[config.mk]
export PLATFORM = asap7
export DESIGN_NAME = fetch_unit
export DESIGN_NICKNAME = d
export VERILOG_FILES = /design/src/rtl/fetch_pkg.sv /design/src/rtl/fetch_fifo.sv /design/src/rtl/fetch_unit.sv
export SDC_FILE = /design/constraint.sdc
export NUM_CORES = 1
export LEC_CHECK = 0
export BUFFER_PORTS_ARGS = -buffer_cell BUFx4_ASAP7_75t_R
export CAP_MARGIN = 25
export CORE_MARGIN = 1
export CORE_UTILIZATION = 26
export CORNER = WC
export DETAILED_ROUTE_END_ITERATION = 10
export SETUP_SLACK_MARGIN = 50.0
export SLEW_MARGIN = 20
export SYNTH_ARGS = -nofsm -noshare
export SYNTH_HDL_FRONTEND = slang
export SYNTH_SLANG_ARGS = --single-unit
[constraint.sdc]
# times in ps, capacitances in fF
create_clock -name clk -period 440 [get_ports clk]
set_input_delay 66 -clock clk [delete_from_list [all_inputs] [get_ports clk]]
set_output_delay 66 -clock clk [all_outputs]
set_load 1 [all_outputs]
[src/rtl/fetch_pkg.sv]
// rtl/fetch_pkg.sv - shared fetch-stage constants, state encoding and entry type
package fetch_pkg;

    localparam int FETCH_ADDR_W     = 16;
    localparam int FETCH_INSTR_W    = 16;
    localparam int FETCH_FIFO_DEPTH = 2;

    typedef logic [1:0] fetch_state_t;

    localparam logic [1:0] ST_IDLE    = 2'd0;
    localparam logic [1:0] ST_WAIT    = 2'd1;
    localparam logic [1:0] ST_DISCARD = 2'd2;

    typedef struct packed {
        logic [FETCH_ADDR_W-1:0]  pc;
        logic [FETCH_INSTR_W-1:0] instr;
    } fetch_entry_t;

    function automatic int fetch_cnt_w(input int depth);
        return $clog2(depth + 1);
    endfunction

endpackage

[src/rtl/fetch_fifo.sv]
// rtl/fetch_fifo.sv - small synchronous FIFO of fetched {pc, instr} entries with flush
import fetch_pkg::*;

module fetch_fifo #(
    parameter int DATA_W = 32,
    parameter int DEPTH  = 2,
    parameter int CNT_W  = fetch_cnt_w(DEPTH)
) (
    input  logic              clk,
    input  logic              rst_n,
    input  logic              flush,
    input  logic              push,
    input  logic [DATA_W-1:0] push_data,
    input  logic              pop,
    output logic [DATA_W-1:0] pop_data,
    output logic [CNT_W-1:0]  count,
    output logic              full,
    output logic              empty
);

    localparam int PTR_W = (DEPTH > 1) ? $clog2(DEPTH) : 1;

    logic [DATA_W-1:0] mem_q [DEPTH];
    logic [DATA_W-1:0] mem_d [DEPTH];
    logic [PTR_W-1:0]  wr_ptr_q, wr_ptr_d;
    logic [PTR_W-1:0]  rd_ptr_q, rd_ptr_d;
    logic [CNT_W-1:0]  count_q, count_d;
    logic              do_push;
    logic              do_pop;

    function automatic logic [PTR_W-1:0] next_ptr(input logic [PTR_W-1:0] p);
        return (p == PTR_W'(DEPTH - 1)) ? '0 : p + PTR_W'(1);
    endfunction

    assign full     = (count_q == CNT_W'(DEPTH));
    assign empty    = (count_q == '0);
    assign count    = count_q;
    assign pop_data = mem_q[rd_ptr_q];
    assign do_pop   = pop & ~empty;
    assign do_push  = push & (~full | do_pop);

    always_comb begin
        mem_d    = mem_q;
        wr_ptr_d = wr_ptr_q;
        rd_ptr_d = rd_ptr_q;
        count_d  = count_q;
        if (flush) begin
            wr_ptr_d = '0;
            rd_ptr_d = '0;
            count_d  = '0;
        end else begin
            if (do_push) begin
                mem_d[wr_ptr_q] = push_data;
                wr_ptr_d        = next_ptr(wr_ptr_q);
            end
            if (do_pop) begin
                rd_ptr_d = next_ptr(rd_ptr_q);
            end
            if (do_push && !do_pop) begin
                count_d = count_q + CNT_W'(1);
            end else if (do_pop && !do_push) begin
                count_d = count_q - CNT_W'(1);
            end
        end
    end

    always_ff @(posedge clk or negedge rst_n) begin
        if (!rst_n) begin
            for (int i = 0; i < DEPTH; i++) begin
                mem_q[i] <= '0;
            end
            wr_ptr_q <= '0;
            rd_ptr_q <= '0;
            count_q  <= '0;
        end else begin
            mem_q    <= mem_d;
            wr_ptr_q <= wr_ptr_d;
            rd_ptr_q <= rd_ptr_d;
            count_q  <= count_d;
        end
    end

endmodule

[src/rtl/fetch_unit.sv]
// rtl/fetch_unit.sv - instruction fetch stage: one outstanding imem read, FIFO to decode
// Defining FETCH_BYPASS_EN forwards an acked word straight to decode when the FIFO is empty.
import fetch_pkg::*;

module fetch_unit #(
    parameter int ADDR_W     = FETCH_ADDR_W,
    parameter int INSTR_W    = FETCH_INSTR_W,
    parameter int FIFO_DEPTH = FETCH_FIFO_DEPTH
) (
    input  logic               clk,
    input  logic               rst_n,
    input  logic [ADDR_W-1:0]  pc,
    input  logic               should_jump,
    output logic               stall,
    output logic               imem_req,
    output logic [ADDR_W-1:0]  imem_addr,
    input  logic               imem_ack,
    input  logic [INSTR_W-1:0] imem_rdata,
    output logic               instr_valid,
    input  logic               instr_ready,
    output logic [INSTR_W-1:0] instr,
    output logic [ADDR_W-1:0]  instr_pc
);

    localparam int CNT_W = fetch_cnt_w(FIFO_DEPTH);

    typedef struct packed {
        logic [ADDR_W-1:0]  pc;
        logic [INSTR_W-1:0] instr;
    } entry_t;

    fetch_state_t      state_q, state_d;
    logic              req_q, req_d;
    logic [ADDR_W-1:0] addr_q, addr_d;

    logic              fifo_push;
    logic              fifo_pop;
    logic              fifo_full;
    logic              fifo_empty;
    logic [CNT_W-1:0]  fifo_count;
    entry_t            fifo_wdata;
    entry_t            fifo_rdata;
    logic              fifo_valid;
    logic              ack_live;
    logic              bypass;

    // Only an ack in WAIT completes a useful fetch; acks in DISCARD belong to a flushed path.
    assign ack_live = (state_q == ST_WAIT) & imem_ack;

`ifdef FETCH_BYPASS_EN
    assign bypass = fifo_empty & ack_live & ~should_jump & instr_ready;
`else
    assign bypass = 1'b0;
`endif

    always_comb begin
        state_d   = state_q;
        req_d     = req_q;
        addr_d    = addr_q;
        fifo_push = 1'b0;
        case (state_q)
            ST_IDLE: begin
                if (!should_jump && !fifo_full) begin
                    state_d = ST_WAIT;
                    req_d   = 1'b1;
                    addr_d  = pc;
                end
            end
            ST_WAIT: begin
                if (imem_ack) begin
                    state_d   = ST_IDLE;
                    req_d     = 1'b0;
                    fifo_push = ~should_jump & ~bypass;
                end else if (should_jump) begin
                    state_d = ST_DISCARD;
                end
            end
            ST_DISCARD: begin
                if (imem_ack) begin
                    state_d = ST_IDLE;
                    req_d   = 1'b0;
                end
            end
            default: begin
                state_d = ST_IDLE;
                req_d   = 1'b0;
            end
        endcase
    end

    always_ff @(posedge clk or negedge rst_n) begin
        if (!rst_n) begin
            state_q <= ST_IDLE;
            req_q   <= 1'b0;
            addr_q  <= '0;
        end else begin
            state_q <= state_d;
            req_q   <= req_d;
            addr_q  <= addr_d;
        end
    end

    assign fifo_wdata = '{pc: addr_q, instr: imem_rdata};
    assign fifo_valid = (fifo_count != '0);
    assign fifo_pop   = fifo_valid & instr_ready;

    fetch_fifo #(
        .DATA_W ($bits(entry_t)),
        .DEPTH  (FIFO_DEPTH),
        .CNT_W  (CNT_W)
    ) u_fifo (
        .clk       (clk),
        .rst_n     (rst_n),
        .flush     (should_jump),
        .push      (fifo_push),
        .push_data (fifo_wdata),
        .pop       (fifo_pop),
        .pop_data  (fifo_rdata),
        .count     (fifo_count),
        .full      (fifo_full),
        .empty     (fifo_empty)
    );

    assign imem_req    = req_q;
    assign imem_addr   = addr_q;
    assign instr_valid = fifo_valid | bypass;
    assign instr       = bypass ? imem_rdata : fifo_rdata.instr;
    assign instr_pc    = bypass ? addr_q : fifo_rdata.pc;
    // Held high during reset so the PC generator cannot run ahead of an idle fetch unit.
    assign stall       = ~rst_n | ~(should_jump | ack_live);

endmodule

[asap7_excerpts/config.mk]
# Excerpt of asap7/config.mk
# A value set with ?= is a default, which the design's own settings replace.
export DONT_USE_CELLS          = *x1p*_ASAP7* *xp*_ASAP7*
export DONT_USE_CELLS          += SDF* ICG*
export MIN_ROUTING_LAYER       ?= M2
export MIN_CLK_ROUTING_LAYER   ?= M4
export MAX_ROUTING_LAYER       ?= M7
[asap7_excerpts/tech.lef]
# Excerpt of asap7/lef/asap7_tech_1x_201209.lef
LAYER M2
  TYPE ROUTING ;
  DIRECTION HORIZONTAL ;
  WIDTH 0.018 ;
  PITCH 0.045 0.036 ;
END M2
LAYER M3
  TYPE ROUTING ;
  DIRECTION VERTICAL ;
  PITCH 0.036 ;
  WIDTH 0.018 ;
END M3
LAYER M4
  TYPE ROUTING ;
  DIRECTION HORIZONTAL ;
  PITCH 0.048 ;
  WIDTH 0.024 ;
END M4
LAYER M5
  TYPE ROUTING ;
  DIRECTION VERTICAL ;
  PITCH 0.048 ;
  WIDTH 0.024 ;
END M5
LAYER M6
  TYPE ROUTING ;
  DIRECTION HORIZONTAL ;
  PITCH 0.064 ;
  WIDTH 0.032 ;
END M6
LAYER M7
  TYPE ROUTING ;
  DIRECTION VERTICAL ;
  PITCH 0.064 ;
  WIDTH 0.032 ;
  TYPE ROUTING ;
  DIRECTION VERTICAL ;
END M7
# Excerpt of asap7/lef/asap7sc7p5t_28_R_1x_220121a.lef
SITE asap7sc7p5t
  CLASS CORE ;
  SIZE 0.054 BY 0.270 ;
END asap7sc7p5t
[asap7_excerpts/setRC.tcl]
# Excerpt of asap7/setRC.tcl
# Resistance in kohm and capacitance in fF, per um of wire. Final timing uses extracted values instead.
set_layer_rc -layer M2 -resistance 4.62311E-02 -capacitance 1.84542E-01
set_layer_rc -layer M3 -resistance 3.63251E-02 -capacitance 1.53955E-01
set_layer_rc -layer M4 -resistance 2.03083E-02 -capacitance 1.89434E-01
set_layer_rc -layer M5 -resistance 1.93005E-02 -capacitance 1.71593E-01
set_layer_rc -layer M6 -resistance 1.18619E-02 -capacitance 1.76146E-01
set_layer_rc -layer M7 -resistance 1.25311E-02 -capacitance 1.47030E-01
set_wire_rc -signal -resistance 3.23151E-02 -capacitance 1.73323E-01
set_wire_rc -clock -resistance 5.13971E-02 -capacitance 1.44549E-01
[asap7_excerpts/cells.lib]
/* Parts of the Liberty data used for synthesis and timing (excerpt, values as in the source). It
   holds, for a selection of cell families, the type with the most instances after synthesis (run
   1). Some cells of the worst setup path after synthesis (run 1) are included. Delay tables are
   given for some arcs of that path, cut to the rows and columns near its slews and loads. All files
   have the units and conditions of the first. Other cells, attributes and tables are omitted. */
/* asap7/lib/NLDM/asap7sc7p5t_AO_RVT_SS_nldm_211120.lib.gz */
library (asap7sc7p5t_AO_RVT_SS_nldm_211120) {
  delay_model : table_lookup;
  capacitive_load_unit (1,ff);
  leakage_power_unit : "1pW";
  time_unit : "1ps";
  voltage_unit : "1V";
  input_threshold_pct_fall : 50;
  input_threshold_pct_rise : 50;
  nom_temperature : 100;
  nom_voltage : 0.63;
  output_threshold_pct_fall : 50;
  output_threshold_pct_rise : 50;
  slew_lower_threshold_pct_fall : 10;
  slew_lower_threshold_pct_rise : 10;
  slew_upper_threshold_pct_fall : 90;
  slew_upper_threshold_pct_rise : 90;
  operating_conditions (PVT_0P63V_100C) {
    process : 1;
    temperature : 100;
    voltage : 0.63;
  }
  lu_table_template (delay_template_7x7_x1) {
    variable_1 : input_net_transition;
    variable_2 : total_output_net_capacitance;
  }
  cell (AO21x2_ASAP7_75t_R) {
    area : 0.10206;
    pin (Y) {
      direction : output;
      function : "(A1 * A2) + (B)";
      timing () {
        related_pin : "A2";
        timing_sense : positive_unate;
        timing_type : combinational;
        cell_rise (delay_template_7x7_x1) {
          index_1 ("10, 20, 40");
          index_2 ("1.44, 2.88");
          values ( \
            "30.8623, 36.6639", \
            "34.1196, 39.844", \
            "40.4318, 46.1308" \
          );
        }
      }
    }
    pin (A1) {
      direction : input;
      capacitance : 0.514953;
    }
    pin (A2) {
      direction : input;
      capacitance : 0.529686;
    }
    pin (B) {
      direction : input;
      capacitance : 0.530288;
    }
  }
}
/* asap7/lib/NLDM/asap7sc7p5t_INVBUF_RVT_SS_nldm_220122.lib.gz */
library (asap7sc7p5t_INVBUF_RVT_SS_nldm_211120) {
  lu_table_template (delay_template_7x7_x1) {
    variable_1 : input_net_transition;
    variable_2 : total_output_net_capacitance;
  }
  cell (BUFx6f_ASAP7_75t_R) {
    area : 0.1458;
    pin (Y) {
      direction : output;
      function : "A";
      timing () {
        related_pin : "A";
        timing_sense : positive_unate;
        timing_type : combinational;
        cell_rise (delay_template_7x7_x1) {
          index_1 ("20, 40, 80");
          index_2 ("5.76, 11.52");
          values ( \
            "29.8465, 36.5101", \
            "36.4116, 43.1712", \
            "45.89, 52.7456" \
          );
        }
      }
    }
    pin (A) {
      direction : input;
      capacitance : 1.11924;
    }
  }
  cell (INVx1_ASAP7_75t_R) {
    area : 0.04374;
    leakage_power () {
      value : 707.158;
    }
    pin (Y) {
      direction : output;
      function : "!A";
    }
    pin (A) {
      direction : input;
      capacitance : 0.578766;
    }
  }
  cell (INVx2_ASAP7_75t_R) {
    area : 0.05832;
    pin (Y) {
      direction : output;
      function : "!A";
      timing () {
        related_pin : "A";
        timing_sense : negative_unate;
        timing_type : combinational;
        cell_fall (delay_template_7x7_x1) {
          index_1 ("40, 80");
          index_2 ("1.44, 2.88");
          values ( \
            "17.0873, 22.8326", \
            "23.0666, 31.2309" \
          );
        }
      }
    }
    pin (A) {
      direction : input;
      capacitance : 1.10936;
    }
  }
}
/* asap7/lib/NLDM/asap7sc7p5t_OA_RVT_SS_nldm_211120.lib.gz */
library (asap7sc7p5t_OA_RVT_SS_nldm_211120) {
  cell (OA21x2_ASAP7_75t_R) {
    area : 0.10206;
    leakage_power () {
      value : 2495.68;
    }
    pin (Y) {
      direction : output;
      function : "(A1 * B) + (A2 * B)";
    }
    pin (A1) {
      direction : input;
      capacitance : 0.513005;
    }
    pin (A2) {
      direction : input;
      capacitance : 0.542924;
    }
    pin (B) {
      direction : input;
      capacitance : 0.531608;
    }
  }
}
/* asap7/lib/NLDM/asap7sc7p5t_SEQ_RVT_SS_nldm_220123.lib */
library (asap7sc7p5t_SEQ_RVT_SS_nldm_220123) {
  lu_table_template (delay_template_7x7) {
    variable_1 : input_net_transition;
    variable_2 : total_output_net_capacitance;
  }
  cell (DFFASRHQNx1_ASAP7_75t_R) {
    area : 0.37908;
    leakage_power () {
      value : 4004.39;
    }
    pin (QN) {
      direction : output;
      function : "IQN";
      timing () {
        related_pin : "CLK";
        timing_sense : non_unate;
        timing_type : rising_edge;
        cell_rise (delay_template_7x7) {
          index_1 ("5, 10");
          index_2 ("2.88, 5.76");
          values ( \
            "97.0244, 119.339", \
            "98.8772, 121.191" \
          );
        }
      }
    }
    pin (CLK) {
      direction : input;
      capacitance : 0.433982;
    }
    pin (D) {
      direction : input;
      capacitance : 0.527811;
    }
    pin (RESETN) {
      direction : input;
      capacitance : 0.704025;
    }
    pin (SETN) {
      direction : input;
      capacitance : 1.02641;
    }
    ff (IQN,IQNN) {
      clear : "!SETN";
      clocked_on : "CLK";
      next_state : "!D";
      preset : "!RESETN";
    }
  }
}
/* asap7/lib/NLDM/asap7sc7p5t_SIMPLE_RVT_SS_nldm_211120.lib.gz */
library (asap7sc7p5t_SIMPLE_RVT_SS_nldm_211120) {
  lu_table_template (delay_template_7x7_x1) {
    variable_1 : input_net_transition;
    variable_2 : total_output_net_capacitance;
  }
  cell (AND4x1_ASAP7_75t_R) {
    area : 0.10206;
    leakage_power () {
      value : 1383.4;
    }
    pin (Y) {
      direction : output;
      function : "(A * B * C * D)";
    }
    pin (A) {
      direction : input;
      capacitance : 0.553061;
    }
    pin (B) {
      direction : input;
      capacitance : 0.510941;
    }
    pin (C) {
      direction : input;
      capacitance : 0.507309;
    }
    pin (D) {
      direction : input;
      capacitance : 0.526481;
    }
  }
  cell (NAND2x1_ASAP7_75t_R) {
    area : 0.08748;
    leakage_power () {
      value : 1019.9;
    }
    pin (Y) {
      direction : output;
      function : "(!A) + (!B)";
    }
    pin (A) {
      direction : input;
      capacitance : 0.924899;
    }
    pin (B) {
      direction : input;
      capacitance : 0.924444;
    }
  }
  cell (NAND3x2_ASAP7_75t_R) {
    area : 0.2916;
    pin (Y) {
      direction : output;
      function : "(!A) + (!B) + (!C)";
      timing () {
        related_pin : "C";
        timing_sense : negative_unate;
        timing_type : combinational;
        cell_rise (delay_template_7x7_x1) {
          index_1 ("10, 20, 40");
          index_2 ("1.44, 2.88, 5.76, 11.52");
          values ( \
            "22.4727, 27.4558, 37.0825, 55.865", \
            "25.965, 31.021, 40.5525, 59.4762", \
            "33.4633, 38.3905, 48.002, 66.903" \
          );
        }
      }
    }
    pin (A) {
      direction : input;
      capacitance : 2.46724;
    }
    pin (B) {
      direction : input;
      capacitance : 2.40927;
    }
    pin (C) {
      direction : input;
      capacitance : 2.20627;
    }
  }
}
# ---- The excerpt's cells in the synthesized netlist (run 1)
# cell_type count area_um2
set synth_cell_usage {}
lappend synth_cell_usage {DFFASRHQNx1 87 32.980}
lappend synth_cell_usage {INVx1 70 3.062}
lappend synth_cell_usage {AND4x1 66 6.736}
lappend synth_cell_usage {NAND2x1 36 3.149}
lappend synth_cell_usage {OA21x2 34 3.470}
lappend synth_cell_usage {AO21x2 24 2.449}
lappend synth_cell_usage {BUFx6f 9 1.312}
lappend synth_cell_usage {INVx2 3 0.175}
lappend synth_cell_usage {NAND3x2 1 0.292}
lappend synth_cell_usage {{types not in the excerpt (17)} 127 12.189}
lappend synth_cell_usage {total 457 65.814}

# ---- Worst setup path after synthesis (run 1), arc by arc
# OpenSTA, ideal clock, no wires.
dict set report synth_path_start {
  kind {register to register}
  launch_clock_arrival_ps 0.0
}
# cell_type pins edge_in_out input_transition_ps load_fF cell_delay_ps t_out_ps
set synth_path_arcs {}
lappend synth_path_arcs {DFFASRHQNx1 CLK->QN rise->rise 0.0 3.93 103.3 103.3}
lappend synth_path_arcs {INVx2 A->Y rise->fall 76.3 1.50 22.9 126.2}
lappend synth_path_arcs {OR3x1 B->Y fall->fall 24.4 3.20 62.8 189.0}
lappend synth_path_arcs {BUFx6f A->Y fall->fall 42.8 7.03 41.1 230.1}
lappend synth_path_arcs {NAND3x2 C->Y fall->rise 19.8 4.24 35.5 265.5}
lappend synth_path_arcs {BUFx6f A->Y rise->rise 50.2 7.43 40.8 306.3}
lappend synth_path_arcs {AO21x2 A2->Y rise->rise 24.8 0.53 32.0 338.3}
dict set report synth_capture {
  arrival_ps 338.3
  required_time_ps 406.1
  setup_slack_ps 67.8
}

==> reports/qor.txt, run 1 <==
Final min period -> 430.8 ps
number of synthesized register bits -> 87
Synth Instances -> 457
gr ovfl total -> 0
area growth from synthesis to layout -> 31.28%
Power Dens Cells -> 6283 nW/um^2
share of the synthesized area in the top cell type -> 50.11%
root buf cell -> BUFx4
final hold vios -> 0
dpl cells -> 726
top-level I/O count -> 88
RSZ-0062 raised after global routing -> yes
M4 WL post-DR -> 112 um
first-pass GRT wire length -> 2291 um
router iterations before antenna repair -> 3
via count -> 4800
delay of the slowest cell on the worst path -> 98 ps
synth top area cells -> DFFASRHQNx1 (50%), AND4x1 (10%), AOI21x1 (5.8%)
fraction of layout cells with a size suffix above 1 -> 34.66%
Buffers & Inverters on Critical Path -> 3
Worst Hold Class -> in2reg
Worst path slowest cell -> DFFASRHQNx1
most frequent CP cell -> BUFx6f
most frequent cell after synthesis -> DFFASRHQNx1
Top FF cell, synth -> DFFASRHQNx1
Non-Filler Instances -> 768
Final Cycle Share -> 97.91%
Total Routing Usage GR -> 5.594%
crit path DAT -> 365 ps
Sw Ratio -> 31.17%
H-tree levels -> 3
DRC -> 0
vias in the first global route -> 4416
nets -> 685
die height -> 17.91 um
Syn Area/Cell -> 0.1440 um^2
I/O Buffers -> 87
CTS Sinks -> 87
synthesized area -> 65.81 um^2
cell area after layout -> 86.40 um^2
First DRT Iteration DRCs -> 124
net switching power -> 0.1692 mW
clock share of power -> 19.0%
Comb power frac -> 36.0%
sequential power share -> 45.0%
Total Wirelength -> 1515 um
area post-placement -> 79.81 um^2
Fillers -> 1236
final HPWL from detailed placement -> 963.5 um
Clk pin slew, worst setup/hold paths -> 39 ps
Yosys warnings -> 1
status -> finished, final reports clean
Async SR Flop Fraction -> 100.0%
Tightest Pin Transition -> 236.8 ps
ANT cells -> 0
synth unique cells -> 26
Initial Util -> 26.47%
CTS tree -> done
DR WL M3 -> 693 um
clk buf depth -> 2
max cap viols -> 0
Worst setup SP type -> register
register area share after synthesis -> 50.11%
largest net degree at the start of global routing -> 74
maximum clock frequency -> 2321 MHz
Placer Congestion -> 0.5168
Worst-Skew Late Latency -> 94 ps
total CTS buffers -> 9
Lkg Pwr -> 934.3 nW
Setup violations, final -> 0
Max Clock Skew -> 6.995 ps
Die Width -> 17.91 um
M2 WL -> 665 um
Post-Route Utilization -> 34.75%
Synth top cells by count -> DFFASRHQNx1 (87), INVx1 (70), AND4x1 (66)
antenna-violating nets left -> 0
Site Rows -> 58
Worst Setup End Kind -> output pin
Worst slew margin -> 26.01%
drt via density -> 6.250
maximum fanout along the worst path -> 17
CP required -> 374 ps
DR WL/cell -> 1.973 um
PnR Total Power -> 0.5429 mW
P_int -> 0.3727 mW
Core Area -> 248.6 um^2
die area -> 320.8 um^2
crit-path leading delay family -> buffers and inverters
cell taking the most area after synthesis -> DFFASRHQNx1
final hold slack -> 13.78 ps
max-slew violation count -> 0
Crit Path Category -> reg2out
crit-path cells -> BUFx6f > BUFx6f > OA21x2 > BUFx4
Worst VDD drop -> 1581 uV
-- power by group through the flow --
stage | logic [mW] | registers [mW] | clock network, mW
after floorplan | 0.117 | 0.244 | 0
after global placement | 0.187 | 0.248 | 0
after detailed placement | 0.188 | 0.248 | 0
after CTS | 0.193 | 0.244 | 0.106
after global routing | 0.208 | 0.247 | 0.111
final | 0.195 | 0.244 | 0.103
-- per-layer routing --
metal,share of wire [%],GRT usage [%],vias up
M2,44,13.89,2669
M5,2.8,1.649,0
M1,-,-,1839
M6,0,0,0
M7,0,0,-
M3,46,10.46,240
M4,7.4,1.485,52
-- tightest hold or removal path, stage by stage --
cell and delay [ps]:
BUFx2 19, BUFx4 35, AOI211x1 15
-- layout make-up --
type | count | area (um^2) | area share, %
clock buffers | 11 | 1.166 | 1.350
clock inverters | 4 | 0.3791 | 0.4387
inverters | 73 | 3.251 | 3.763
multi-input cells | 256 | 26.27 | 30.41
flip-flops and latches | 87 | 32.98 | 38.17
well taps | 116 | 3.383 | 3.915
tie cells | 87 | 3.805 | 4.404
repair buffers | 134 | 15.16 | 17.55
-- flip-flops by register name, summed over array words and instances (netlist names) --
register and flops:
imem_addr 16, imem_req 1, state_q 2, u_fifo.count 2, u_fifo.mem_q 64, u_fifo.rd_ptr_q 1
u_fifo.wr_ptr_q 1
-- path summary, 6_finish.rpt --
check	startpoint	endpoint	slack [ps]	cells past startpoint
worst min register to register	u_fifo.mem_q[28]$_DFFE_PN0P_	u_fifo.mem_q[28]$_DFFE_PN0P_	83	1
min in group asynchronous	rst_n	imem_addr[8]$_DFFE_PN0P_	36	3
worst max-delay path	u_fifo.rd_ptr_q$_DFFE_PN0P_	instr[9]	9	4
worst max register to register	state_q[0]$_DFFE_PN0P_	u_fifo.mem_q[33]$_DFFE_PN0P_	30	8
worst min-delay path	should_jump	u_fifo.count[0]$_DFFE_PN0P_	14	3
max in group asynchronous	rst_n	u_fifo.mem_q[2]$_DFFE_PN0P_	304	3
-- layout by cell type (no fill, tap or decap) --
master / n
OA21x2: 34
AOI21x1: 33
BUFx6f: 13
AND4x1: 66
TIEHIx1: 87
AO21x2: 24
BUFx4f: 3
INVx3: 2
NAND3x2: 2
INVx1: 69
BUFx2: 17
AOI211x1: 1
BUFx12: 1
INVx6: 2
NAND2x2: 5
AND2x2: 1
OR3x2: 1
AO21x1: 27
NAND2x1: 32
AND3x1: 19
BUFx8: 1
OA211x2: 2
INVx2: 4
OAI21x1: 2
DFFASRHQNx1: 87
AND3x4: 1
OR2x2: 1
OR3x1: 3
BUFx4: 95
BUFx12f: 8
BUFx3: 6
AND4x2: 1
BUFx5: 1
MAJx2: 1
-- metrics by stage --
stage / TNS, ps / worst slack, ps
6_report: 0 / 9.194
5_1_grt: -97.89 / -6.784
4_1_cts: 0 / 4.223
3_5_place_dp: 0 / 40.01
3_3_place_gp: 0 / 41.59
2_1_floorplan: 0 / 67.81
-- what timing repair did --
| item | CTS | global route |
|---|---|---|
| pin swaps | 2 | 25 |
| setup buffers | 4 | 7 |
| hold buffers | 3 | 0 |
| setup endpoints to repair | 67 | 92 |
| endpoints found under the hold margin | 15 | 0 |
| resized for setup | 36 | 35 |
| cloned | 4 | 9 |
-- kinds of logic (layout without fill, tap and decap cells) --
logic type	count (synthesis)	after routing	synth area share (%)
buf+inv	113	222	10.66
simple gates	132	132	19.56
fa+ha+maj	1	1	0.1994
other cells	1	87	0.06646
flops	87	87	50.11
compound gates	123	123	19.41
Power figures use the tool's default switching activity.
==> run 2, diff against run 1 <==
--- a/config.mk
+++ b/config.mk
@@ -11,6 +11,7 @@
 export CORE_UTILIZATION = 26
 export CORNER = WC
 export DETAILED_ROUTE_END_ITERATION = 10
+export REMOVE_ABC_BUFFERS = 1
 export SETUP_SLACK_MARGIN = 50.0
 export SLEW_MARGIN = 20
 export SYNTH_ARGS = -nofsm -noshare
==> constraint.sdc (replaced) <==
# times in ps, capacitances in fF
create_clock -name clk -period 550 [get_ports clk]
set_input_delay 82.5 -clock clk [delete_from_list [all_inputs] [get_ports clk]]
set_output_delay 82.5 -clock clk [all_outputs]
set_load 1 [all_outputs]
==> run 2 against run 1 <==
Against the previous run:
- die area did not move
- worst hold slack got worse by 2.5 ps
- sequential share of layout area rose by 2.3 points
- critical path depth rose by 1
- final area fell by 5.6%
- final cell count fell by 3.8%
- non-clock buffer count fell by 30
- setup slack improved by 55 ps
- clock skew rose by 0.17 ps
- utilization fell by 2.0 points
- critical path type is now reg2reg
- largest power group unchanged
==> reports/qor.txt, run 2 (synthesis results as in run 1) <==
final hold slack -> 11.29 ps
vias in the first global route -> 4332
via count -> 4580
final HPWL from detailed placement -> 962.2 um
max-slew violation count -> 0
Fillers -> 1220
clk buf depth -> 2
number of flip-flops in the largest register -> 64
commonest cells after routing, fill and taps aside -> BUFx4 (96), DFFASRHQNx1 (87), TIEHIx1 (87)
crit-path leading delay family -> buffers and inverters
CTS tree -> done
first-pass GRT wire length -> 2232 um
Worst VDD drop -> 1386 uV
Worst path slowest cell -> BUFx3
Crit Path Category -> reg2reg
Lkg Pwr -> 781.1 nW
total CTS buffers -> 9
Power Dens Cells -> 5289 nW/um^2
multi-input logic area -> 25.78 um^2
fraction of layout cells with a size suffix above 1 -> 30.50%
Die Width -> 17.91 um
status -> finished, final reports clean
Final min period -> 486.1 ps
Tightest Pin Transition -> 229.6 ps
maximum clock frequency -> 2057 MHz
max cap viols -> 0
Worst slew margin -> 28.26%
CTS Sinks -> 87
Worst setup SP type -> register
Core Area -> 248.6 um^2
area growth from synthesis to layout -> 23.90%
PnR Total Power -> 0.4313 mW
ANT cells -> 0
router iterations before antenna repair -> 3
Top reg by flops -> u_fifo.mem_q
Worst Hold Class -> in2async
Worst Setup End Kind -> register
DR WL M3 -> 686 um
Setup TNS -> 0 ps
crit path DAT -> 553 ps
CP required -> 616 ps
Setup Buffers After CTS -> 0
die height -> 17.91 um
root buf cell -> BUFx4
maximum fanout along the worst path -> 63
First DRT Iteration DRCs -> 75
RSZ-0062 raised after global routing -> no
largest net degree at the start of global routing -> 72
commonest non-fill, non-tap cell in the layout -> BUFx4
Site Rows -> 58
DR WL/cell -> 1.927 um
Placer Congestion -> 0.5134
Setup violations, final -> 0
Max Clock Skew -> 7.162 ps
die area -> 320.8 um^2
Worst-Skew Late Latency -> 96 ps
M2 WL -> 582 um
antenna-violating nets left -> 0
gr ovfl total -> 0
Final Cycle Share -> 88.38%
drt via density -> 6.198
top-level I/O count -> 88
Total Wirelength -> 1424 um
H-tree levels -> 3
Initial Util -> 26.47%
crit-path cells -> INVx2 > OR3x1 > BUFx3 > AND4x1 > AO21x2
final hold vios -> 0
Total Routing Usage GR -> 5.479%
M4 WL post-DR -> 109 um
Buffers & Inverters on Critical Path -> 2
I/O Buffers -> 87
delay of the slowest cell on the worst path -> 131 ps
nets -> 655
Clk pin slew, worst setup/hold paths -> 39 ps
FF+latch area -> 32.98 um^2
DRC -> 0
## run 2: final cells by class
| type | instances | area share [%] |
|---|---|---|
| Timing Repair Buffer | 104 | 13.05 |
| Inverter | 73 | 3.987 |
| Tie cell | 87 | 4.667 |
| Tap cell | 116 | 4.148 |
| Clock inverter | 4 | 0.4112 |
| Sequential cell | 87 | 40.44 |
| Multi-Input combinational cell | 256 | 31.61 |
| Clock buffer | 12 | 1.681 |
## run 2: worst paths after layout
path / startpoint / slack, ps / cells past startpoint / to
worst max-delay path: u_fifo.count[0]$_DFFE_PN0P_ / 64 / 5 / u_fifo.mem_q[32]$_DFFE_PN0P_
worst min-delay path: rst_n / 11 / 2 / imem_addr[5]$_DFFE_PN0P_
worst max register to register: u_fifo.count[0]$_DFFE_PN0P_ / 64 / 5 / u_fifo.mem_q[32]$_DFFE_PN0P_
worst min register to register: u_fifo.mem_q[28]$_DFFE_PN0P_ / 83 / 1 / u_fifo.mem_q[28]$_DFFE_PN0P_
max in group asynchronous: rst_n / 359 / 3 / u_fifo.mem_q[12]$_DFFE_PN0P_
min in group clk: should_jump / 28 / 3 / u_fifo.count[0]$_DFFE_PN0P_
## run 2: metrics by stage
stage,util [%],cells,setup WS [ps],instance area (um^2)
2_1_floorplan,-,503,-248.3,65.80
3_3_place_gp,32.03,721,80.88,79.62
3_5_place_dp,32.03,721,78.93,79.62
4_1_cts,32.75,738,49.60,81.41
5_1_grt,32.80,739,50.24,81.55
6_report,32.80,739,63.90,81.55
## run 2: report_power, final
group          switching (mW)  internal [mW]  leakage, nW  total [mW]
sequential             0.0244          0.170          209       0.194
combinational          0.0579         0.0896          544       0.148
clock                  0.0507         0.0380         28.6      0.0887
total                   0.133          0.298          781       0.431
## run 2: per-layer routing
| layer | up-vias | part of all wire, % | global-route usage (%) |
|---|---|---|---|
| M7 | - | 0 | 0 |
| M6 | 0 | 0 | 0 |
| M5 | 0 | 3.2 | 1.422 |
| M4 | 58 | 7.7 | 2.252 |
| M3 | 219 | 48 | 10.59 |
| M2 | 2522 | 41 | 12.62 |
| M1 | 1781 | - | - |
## run 2: worst reg2reg max path, stage delays in order, from the launching register on
cell	delay [ps]
DFFASRHQNx1	126
INVx2	27
OR3x1	62
BUFx3	131
AND4x1	84
AO21x2	26
## run 2: timing repair
action                                  in CTS  in global routing
resized for setup                            1                  4
endpoints found under the setup margin      13                 18
endpoints found under the hold margin       16                  1
hold buffers                                 1                  1
